<file path="config.mk">
export PLATFORM = asap7
export DESIGN_NAME = microcode_sequencer
export DESIGN_NICKNAME = d
export VERILOG_FILES = /design/src/rtl/microcode_sequencer.sv
export SDC_FILE = /design/constraint.sdc
export NUM_CORES = 1
export LEC_CHECK = 0
export BUFFER_PORTS_ARGS = -buffer_cell BUFx4_ASAP7_75t_R
export CAP_MARGIN = 20
export CORE_MARGIN = 1
export CORE_UTILIZATION = 37
export CORNER = TC
export CTS_CLUSTER_DIAMETER = 10
export DETAILED_ROUTE_END_ITERATION = 8
export PLACE_DENSITY_LB_ADDON = 0.12
export SYNTH_ARGS = -nofsm -noshare
export SYNTH_HDL_FRONTEND = slang
export SYNTH_SLANG_ARGS = --single-unit
</file>
<file path="constraint.sdc">
# times in ps, capacitances in fF
create_clock -name clock -period 450 [get_ports clock]
set_clock_uncertainty 5 [all_clocks]
set_input_delay 90 -clock clock [delete_from_list [all_inputs] [get_ports clock]]
set_output_delay 90 -clock clock [all_outputs]
set_load 1 [all_outputs]
</file>
<file path="src/rtl/microcode_sequencer.sv">
// microcode_sequencer: generates the microcode ROM address each cycle, decodes the
// sequencing field of the returned microword and keeps a small return-address stack.
module microcode_sequencer #(
    parameter int UPC_WIDTH   = 9,
    parameter int WORD_WIDTH  = 88,
    parameter int STACK_DEPTH = 4,
    parameter int RESET_UPC   = 0
) (
    input  logic                  clock,
    input  logic                  reset,
    output logic [UPC_WIDTH-1:0]  micro_pc,
    input  logic [WORD_WIDTH-1:0] micro_data,
    input  logic [15:0]           cond_flags,
    input  logic [UPC_WIDTH-1:0]  decode_target,
    input  logic                  decode_valid,
    input  logic                  stall,
    input  logic                  resume,
    output logic [WORD_WIDTH-18:0] micro_ctrl,
    output logic                  micro_valid,
    output logic                  seq_error,
    output logic                  illegal_op
);
    localparam int SPW = $clog2(STACK_DEPTH + 1);
    localparam int AW  = $clog2(STACK_DEPTH);

    typedef enum logic [1:0] {WAIT, RUN, HALT} state_t;

    state_t               state_q;
    logic [UPC_WIDTH-1:0] upc_q, upc_d, inc, target, npc;
    logic [UPC_WIDTH-1:0] stack_q [STACK_DEPTH];
    logic [SPW-1:0]       sp_q;
    logic [3:0]           op;
    logic                 err_q, fire, cond, full, empty, push, pop, fault, to_halt;

    assign op     = micro_data[87:84];
    assign target = micro_data[71 +: UPC_WIDTH];
    assign cond   = cond_flags[micro_data[83:80]];
    assign inc    = upc_q + 1'b1;
    assign full   = sp_q == SPW'(STACK_DEPTH);
    assign empty  = sp_q == '0;

    // A dispatch without a valid decoder target waits exactly like a stall.
    assign fire    = state_q == RUN && !stall && !(op == 4'd6 && !decode_valid);
    assign push    = fire && op == 4'd4 && !full;
    assign pop     = fire && op == 4'd5 && !empty;
    assign fault   = fire && ((op == 4'd4 && full) || (op == 4'd5 && empty));
    assign to_halt = fault || (fire && op == 4'd7);

    always_comb begin
        case (op)
            4'd1:    npc = target;
            4'd2:    npc = cond ? target : inc;
            4'd3:    npc = cond ? inc : target;
            4'd4:    npc = full ? inc : target;
            4'd5:    npc = empty ? inc : stack_q[AW'(sp_q - 1'b1)];
            4'd6:    npc = decode_target;
            default: npc = inc;
        endcase
    end

    // Without a fire the ROM re-reads the word it already holds.
    assign upc_d       = fire ? npc : upc_q;
    assign micro_pc    = upc_d;
    assign micro_ctrl  = micro_data[WORD_WIDTH-18:0];
    assign micro_valid = state_q == RUN;
    assign seq_error   = err_q;
    assign illegal_op  = fire && op[3];

    always_ff @(posedge clock or posedge reset) begin
        if (reset) begin
            state_q <= WAIT;
            upc_q   <= UPC_WIDTH'(RESET_UPC);
            sp_q    <= '0;
            err_q   <= 1'b0;
        end else begin
            upc_q <= upc_d;
            if (push) begin
                stack_q[sp_q[AW-1:0]] <= inc;
                sp_q                  <= sp_q + 1'b1;
            end
            if (pop)
                sp_q <= sp_q - 1'b1;
            if (fault)
                err_q <= 1'b1;
            case (state_q)
                WAIT:    state_q <= RUN;
                RUN:     state_q <= to_halt ? HALT : RUN;
                HALT:    state_q <= (resume && !err_q) ? RUN : HALT;
                default: state_q <= WAIT;
            endcase
        end
    end
endmodule

</file>
# == Word level (Yosys, flattened, before mapping) ==
# Memories as Yosys holds them, arrays and structs flattened.
# Index checks and enable logic that the tools add are counted.
# totals
ff_bits,15
mem_bits_rw,36
inputBits,118
out_inout_bits,83
elab_cells,60
memories,1
# op_classes
add_sub_neg,3
order_cmp,1
eq_ne,10
n_mux,15
reduce_logical,26
# memory_table
memory,words,width,read_ports,rd_clocked_by_memory_dff,wr,line_no,rtl
stack_q,4,9,1,0,1,30,logic [UPC_WIDTH-1:0] stack_q [STACK_DEPTH];
# op_table
cell,count
$pmux 9 s6,1
$mux 9,5
$eq 4x3->1 const B,4
$logic_and 1x1->1,14
$add 9x1->9 const B,1
$eq 4x2->1 const B,2
$logic_not 1->1,7
$mux 3,2
$pmux 2 s3,1
$lt 4x5->1 const B,1
$bmux 1 s4,1
$eq 4x1->1 const B,1
$mux 2,2
$add 3x1->3 const B,1
$eq 3x3->1 const B,1
$logic_not 3->1,1
$mux 1,3
$sub 3x1->3 const B,1
$eq 2x1->1 const B,1
$eq 2x2->1 const B,1
$logic_not 2->1,1
$logic_or 1x1->1,2
$reduce_bool 2->1,1

# == Logic depth before layout (Yosys ltp) ==
# Gate-level depths: netlist of the first run.
# logic_depth
ltp_word,9
mapped_depth,10
depth_no_buf,8

# == Worst setup path before layout of the first run ==
# OpenSTA, ideal clock, no wires.
# synth_path
path_kind,input-to-output
start,in micro_data[80]
end,out micro_pc[8]
t_arrival_ps,333.0
required_time_ps,355.0
setup_slack_ps,22.0
cell_stages,10
path_cell_list,BUFx12f -> INVx8 -> NAND2x1 -> AO33x2 -> NOR2x1 -> XNOR2x2 -> AO221x1 -> BUFx3 -> AO221x1 -> OA211x2
# synth_via
elab_chain_len,5
# synth_lines
item,line_no,rtl
"start, declared",12,"input logic [WORD_WIDTH-1:0] micro_data,"
$bmux 1 s4 *,37,assign cond = cond_flags[micro_data[83:80]];
$mux 1 (not written as such) *,37,
"$mux 9, on equally long branches","53, 52",
$pmux 9 s6 *,50,case (op)
$mux 9 *,62,assign upc_d = fire ? npc : upc_q;
"end, declared",11,"output logic [UPC_WIDTH-1:0] micro_pc,"
# Every way passes the cells marked *; elsewhere a longest branch is shown, timed or not. The select of a mux whose other input is x is not followed.

# == Worst setup path after layout of the first run ==
# layout_path
start,reg upc_q[2]
end,out micro_pc[8]
# layout_via
elab_chain_len,4
# layout_lines
item,line_no,rtl
"start, declared",29,"logic [UPC_WIDTH-1:0] upc_q, upc_d, inc, target, npc;"
"start signal, assigned",72,upc_q <= UPC_WIDTH'(RESET_UPC);
"start signal, assigned",76,upc_q <= upc_d;
$add 9x1->9 *,38,assign inc = upc_q + 1'b1;
"$mux 9, on equally long branches",-,
$pmux 9 s6 *,50,
$mux 9 *,62,
# Every way passes the cells marked *; elsewhere a longest branch is shown, timed or not.

==> results of run 1 <==
-- cells in the mapped netlist (all sizes together) (3+ instances only) --
master	number
DFFASRHQN	15
AND2	23
NOR2	28
XOR2	5
DFFHQN	36
OR3	20
OAI21	4
AND3	12
XNOR2	7
INV	37
OA211	17
AO21	52
OR2	7
AND4	3
NAND2	46
BUF	93
AO221	11
OA21	25
AO33	4
-- critical path: stages (launching register included) --
cell and delay [ps]:
DFFASRHQNx1_ASAP7_75t_R 66, OR3x1_ASAP7_75t_R 36, OR2x2_ASAP7_75t_R 26, OR3x1_ASAP7_75t_R 30
OR2x2_ASAP7_75t_R 28, NOR2x1_ASAP7_75t_R 13, XNOR2x2_ASAP7_75t_R 40, AO221x1_ASAP7_75t_R 28
OA211x2_ASAP7_75t_R 40, BUFx6f_ASAP7_75t_R 19
-- how the worst max path moves through the flow --
stage | startpoint | endpoint | slack (ps) | cells after the start
2_1_floorplan | micro_data[80] | micro_pc[8] | 22 | 10
3_3_place_gp | micro_data[80] | micro_pc[7] | -39 | 10
3_5_place_dp | micro_data[80] | micro_pc[7] | -42 | 10
4_1_cts | upc_q[2]$_DFF_PP0_ | micro_pc[8] | -38 | 9
5_1_grt | upc_q[2]$_DFF_PP0_ | micro_pc[8] | -47 | 9
6_report | upc_q[2]$_DFF_PP0_ | micro_pc[8] | -34 | 9
-- per-stage QoR --
stage | area, um^2 | power [uW] | hold WS (ps) | setup TNS [ps] | cells
after global placement | 56.15 | 573.2 | 59.09 | -253.3 | 545
after CTS | 59.17 | 670.6 | 52.82 | -99.51 | 569
after global routing | 59.85 | 697.4 | 51.50 | -178.6 | 571
after floorplan | 52.23 | 506.0 | 58.01 | 0 | 465
after detailed placement | 56.15 | 572.6 | 59.67 | -273.5 | 545
final | 59.85 | 669.2 | 53.66 | -85.11 | 571
-- layout by cell type, fill, tap and decap left out, drive strengths merged --
cell type and count:
INV 39, AO221 11, DFFASRHQN 15, OR2 7, OAI21 4, OR3 20, AO33 4, AND4 3
XOR2 5, BUF 111, OA211 17, NOR2 28, XNOR2 7, OA33 1, OR5 1, NAND2 46
AO32 1, DFFHQN 36, AOI21 1, AND3 12, AO21 52, TIEHI 15, OA21 25, OR4 1
AND2 23
-- logic make-up (layout without fill, tap and decap cells) --
kind of cell | count (synthesis) | after routing | synth area share, %
AO/OA/AOI/OAI | 116 | 116 | 23.50
XOR/XNOR | 12 | 12 | 3.785
AND/OR/NAND/NOR | 141 | 141 | 24.18
other | 1 | 15 | 0.08475
flip-flops | 51 | 51 | 31.36
buffers and inverters | 130 | 150 | 17.09
-- what timing repair did --
| action | CTS | global route |
|---|---|---|
| gates cloned | 0 | 1 |
| setup buffers | 16 | 2 |
| setup endpoints to repair | 9 | 9 |
| pin swaps | 30 | 22 |
| hold buffers | 0 | 0 |
| gates resized for setup | 30 | 11 |
-- final cells by class --
class | count | area [um^2]
Clock buffer | 6 | 0.5832
Clock inverter | 2 | 0.1750
Fill cell | 737 | 76.82
Inverter | 37 | 1.808
Multi-Input combinational cell | 269 | 26.87
Sequential cell | 51 | 16.18
Tap cell | 86 | 2.508
Tie cell | 15 | 0.6561
Timing Repair Buffer | 105 | 11.07
-- power breakdown --
group	switching, uW	internal (uW)
registers	30.8	207
logic	157	205
clock network	45.1	24.8
-- state kept, by name, summed over array words and instances, names as in the netlist --
register	count
upc_q	9
seq_error	1
state_q	2
stack_q	36
sp_q	3
-- per-layer routing --
layer | vias to the layer above | GRT usage [%]
M7 | - | 0
M6 | 0 | 0.8873
M5 | 38 | 2.603
M4 | 132 | 2.474
M3 | 197 | 13.71
M2 | 1984 | 16.95
M1 | 1483 | -
==> out/metrics.yaml, run 1 <==
cell_leakage_power_uw: 0.05304
wl_per_cell_um: 2.005
vias: 3834
finalWorstSetupSlack_ps: -33.84
detail_route.wirelength_um: 1145
peak_supply_drop_mv: 2.904
pin_count: 201
synth_area_leader_cell: "DFFHQNx1_ASAP7_75t_R"
routed-wl-m4_um: 92
starting_drt_drc_count: 87
die-width_um: 13.81
vias_per_cell: 6.715
criticalPathCategory: "flip-flop to primary output"
cts-root-buf: "BUFx4_ASAP7_75t_R"
violations: "negative setup slack"
period_share_pct: 107.5
cap_viol_max_count: 0
timing.hold.worst.class: "input pin to async pin"
detail-route-antenna-nets: 0
post-place-ws_ps: -42.35
synth.distinct_cells: 32
grt_setup_unrepaired: "true"
cts_buffer_count: 5
port-buffer-count: 58
worst_setup_hold_path_clk_slew_ps: 30
floorplan.core_area_um2: 136.7
cp.required_ps: 355
r2r.worst_path.cells: 9
num_antenna_cells: 0
synthesis.area_um2: 51.61
grt_usage_pct: 7.379
clk_path_buf_depth: 2
yosysWarningCount: 1
startpoint_type: "flip-flop"
ys_ff_latch: 51
critPathMaxFanout: 3
initial_cell_density_of_the_core_pct: 37.76
drt_first_pass_iters: 4
number_of_pins_exceeding_their_max_slew_limit_in_the_final_report: 0
dr.max_layer_used: "M6"
achievable-frequency_mhz: 2067
postLayoutCoreUtil_pct: 43.79
routed-wl-m3_um: 510
syn-mean-instance-area_um2: 0.1144
grt_start_max_net_pins: 30
async_reset_ff_share_pct: 29.41
setup-violations-final: 5
final_nets: 602
synth_area_leaders: "DFFHQNx1_ASAP7_75t_R 20%, BUFx2_ASAP7_75t_R 12%, DFFASRHQNx1_ASAP7_75t_R 11%"
min_period_ps: 483.8
synthToLayoutAreaGrowth_pct: 15.96
synth_top_area_share_pct: 20.34
worst-slew-pin-transition_ps: 85.11
gate_count_post_synth: 451
place_congestion: 0.5367
route.detailed.drc: 0
max_slew_margin_pct: 73.40
hpwlAfterDp_um: 886.3
rr_startpoint: "sp_q[1]$_DFFE_PP0P_"
layout-drive-gt1-share_pct: 42.89
worst_r2r_endpoint: "stack_q[3][1]$_DFFE_PP_"
core.rowCount: 43
clock_latency_ps: 61
cts_tree: "done"
overflow: 0
cts_num_sinks: 51
share_of_synthesized_area_occupied_by_flip_flops_and_latches_pct: 31.36
critical_path_arrival_ps: 389
power_density_nw_per_um2: 11180
timing.critical_path.to_type: "primary output"
synth_flop_type: "DFFHQNx1_ASAP7_75t_R"
run_status: "finished, violations left"
wirelength_m2_um: 469
die_height_um: 13.81
final_hold_viol_count: 0
design.die.area_um2: 190.7
grt_pass1_vias: 3572
wire_length_of_the_first_global_routing_pass_um: 1796
cts_max_level: 2
worst-r2r-setup-slack_ps: 97
No activity file was read; power rests on OpenSTA's default activity.
==> inputs of run 2 (changes only) <==
Settings changed: MAX_ROUTING_LAYER set to M5.
==> run 2 against run 1 <==
Effect of this change: the run still ends with negative setup slack unresolved; clock power up 6.2%; first-iteration DRC count down 32%; routed wire length grew 0.70%; largest power group unchanged; via count up 1.0%; total power is 1.6% higher; largest cell class unchanged; utilization grew 0.075 points; maximum frequency decreased by 0.70%; worst setup slack got worse by 3.4 ps.
==> out/metrics.yaml, run 2 (synthesis gave the netlist of run 1 again) <==
core.rowCount: 43
cp.required_ps: 355
cts_buffer_count: 5
cell_leakage_power_uw: 0.05294
cts_tree: "done"
wire_length_of_the_first_global_routing_pass_um: 1796
layout_common_cells: "52 x BUFx4_ASAP7_75t_R, 51 x AO21x1_ASAP7_75t_R, 42 x NAND2x1_ASAP7_75t_R"
criticalPathCategory: "flip-flop to primary output"
achievable-frequency_mhz: 2052
crit_top_cell: "OR3x1_ASAP7_75t_R"
postLayoutCoreUtil_pct: 43.87
rr_startpoint: "sp_q[0]$_DFFE_PP0P_"
routed-wl-m4_um: 91
overflow: 0
startpoint_type: "flip-flop"
timing.critical_path.to_type: "primary output"
num_antenna_cells: 0
final_hold_viol_count: 0
multiInputGateArea_um2: 26.87
detail-route-antenna-nets: 0
cap_viol_max_count: 0
layout_commonest_cell: "BUFx4_ASAP7_75t_R"
share_seq_of_total_power_pct: 34.9
clock_latency_ps: 61
finalWorstSetupSlack_ps: -37.23
min_period_ps: 487.2
worst_hold_path.endpoint: "state_q[0]$_DFF_PP0_"
synthToLayoutAreaGrowth_pct: 16.16
p_comb_share_pct: 54.2
power_density_nw_per_um2: 11340
p_int_uw: 444.0
place_congestion: 0.5812
largest_register_ffs: 36
critPathMaxFanout: 3
wl_per_cell_um: 2.012
number_of_pins_exceeding_their_max_slew_limit_in_the_final_report: 0
port-buffer-count: 58
worst-slew-pin-transition_ps: 85.34
pin_count: 201
die_height_um: 13.81
grt_setup_unrepaired: "true"
worstHoldPathCells: 2
peak_supply_drop_mv: 3.374
p_sw_uw: 236.1
worst_path_cell_trace: "OR3x1 > OR2x2 > OR3x1 > OR2x2 > NOR2x1 > XNOR2x2 > OR3x1 > OA211x2 > BUFx6f"
detail_route.wirelength_um: 1153
setup_tns_ps: -98.31
worst_path_max_delay_cell: "DFFASRHQNx1_ASAP7_75t_R"
clkPwrFrac_pct: 10.9
wirelength_m2_um: 479
max_slew_margin_pct: 73.33
routed-wl-m3_um: 516
timing.hold.worst.class: "input pin to flip-flop"
starting_drt_drc_count: 59
clk_path_buf_depth: 2
cts_max_level: 2
die-width_um: 13.81
design_area_um2: 59.95
cts-root-buf: "BUFx4_ASAP7_75t_R"
crit_buf_inv: 1
final_nets: 604
grt_pass1_vias: 3554
route.detailed.drc: 0
violations: "negative setup slack"
setup-violations-final: 4
worst_r2r_endpoint: "stack_q[3][1]$_DFFE_PP_"
vias: 3873
vias_per_cell: 6.759
final-seq-area_um2: 16.18
detailed_place.area_um2: 56.15
layout-drive-gt1-share_pct: 43.12
timing.hold.worst.start: "resume"
r2r.worst_path.cells: 10
worst_path_dominant_cell_family: "simple AND/OR/NAND/NOR gates"
power.share.switching_pct: 34.71
grt_usage_pct: 9.621
period_share_pct: 108.3
worst-r2r-setup-slack_ps: 88
design.die.area_um2: 190.7
worst_setup_hold_path_clk_slew_ps: 30
run_status: "finished, violations left"
hpwlAfterDp_um: 885.1
floorplan.core_area_um2: 136.7
crit_path_max_incr_delay_ps: 67
cts_num_sinks: 51
grt_start_max_net_pins: 30
layout.filler_cells: 754
drt_first_pass_iters: 4
critical_path_arrival_ps: 392
initial_cell_density_of_the_core_pct: 37.76
==> run 2: power by group through the flow <==
| stage | sequential, uW | clock, uW | combinational [uW] |
|---|---|---|---|
| after floorplan | 243 | 0 | 263 |
| after global placement | 247 | 0 | 326 |
| after global routing | 241 | 80.3 | 387 |
| final | 237 | 74.2 | 369 |
| after CTS | 238 | 75.7 | 363 |
| after detailed placement | 247 | 0 | 326 |
==> run 2: what timing repair did <==
action / 4_1_cts / 5_1_grt
setup buffers: 18 / 2
gates cloned: 0 / 1
pin swaps: 28 / 24
endpoints found under the setup margin: 9 / 9
hold buffers: 0 / 0
gates resized for setup: 29 / 9
==> run 2: layout make-up <==
class,count,share of cell area [%]
flip-flops and latches,51,26.99
clock inverters,2,0.3161
repair buffers,107,18.56
clock buffers,6,1.046
well taps,86,4.183
inverters,37,2.991
multi-input cells,269,44.82
tie cells,15,1.094
==> run 2: worst max-delay path by stage <==
stage                                   from           to  slack [ps]  depth (start not counted)
after floorplan               micro_data[80]  micro_pc[8]          22                         10
after global placement        micro_data[80]  micro_pc[7]         -39                         10
after detailed placement      micro_data[80]  micro_pc[7]         -42                         10
after CTS                 upc_q[2]$_DFF_PP0_  micro_pc[8]         -40                          9
after global routing      upc_q[2]$_DFF_PP0_  micro_pc[8]         -48                          9
final                     upc_q[2]$_DFF_PP0_  micro_pc[8]         -37                          9
==> run 2: metal layers <==
metal | track usage (%) | vias up | part of all wire [%]
M5 | 2.839 | 0 | 5.6
M7 | - | - | 0
M2 | 16.97 | 2032 | 42
M6 | - | 0 | 0
M4 | 2.783 | 167 | 7.9
M3 | 13.72 | 187 | 45
M1 | - | 1487 | -
==> run 2: metrics by stage <==
step	cells	power, uW	setup slack, ps	hold WS [ps]
2_1_floorplan	465	506.0	22.03	58.01
3_3_place_gp	545	573.2	-39.33	59.10
3_5_place_dp	545	572.3	-42.36	59.65
4_1_cts	570	676.1	-39.61	52.48
5_1_grt	573	708.0	-47.97	50.27
6_report	573	680.1	-37.23	53.69
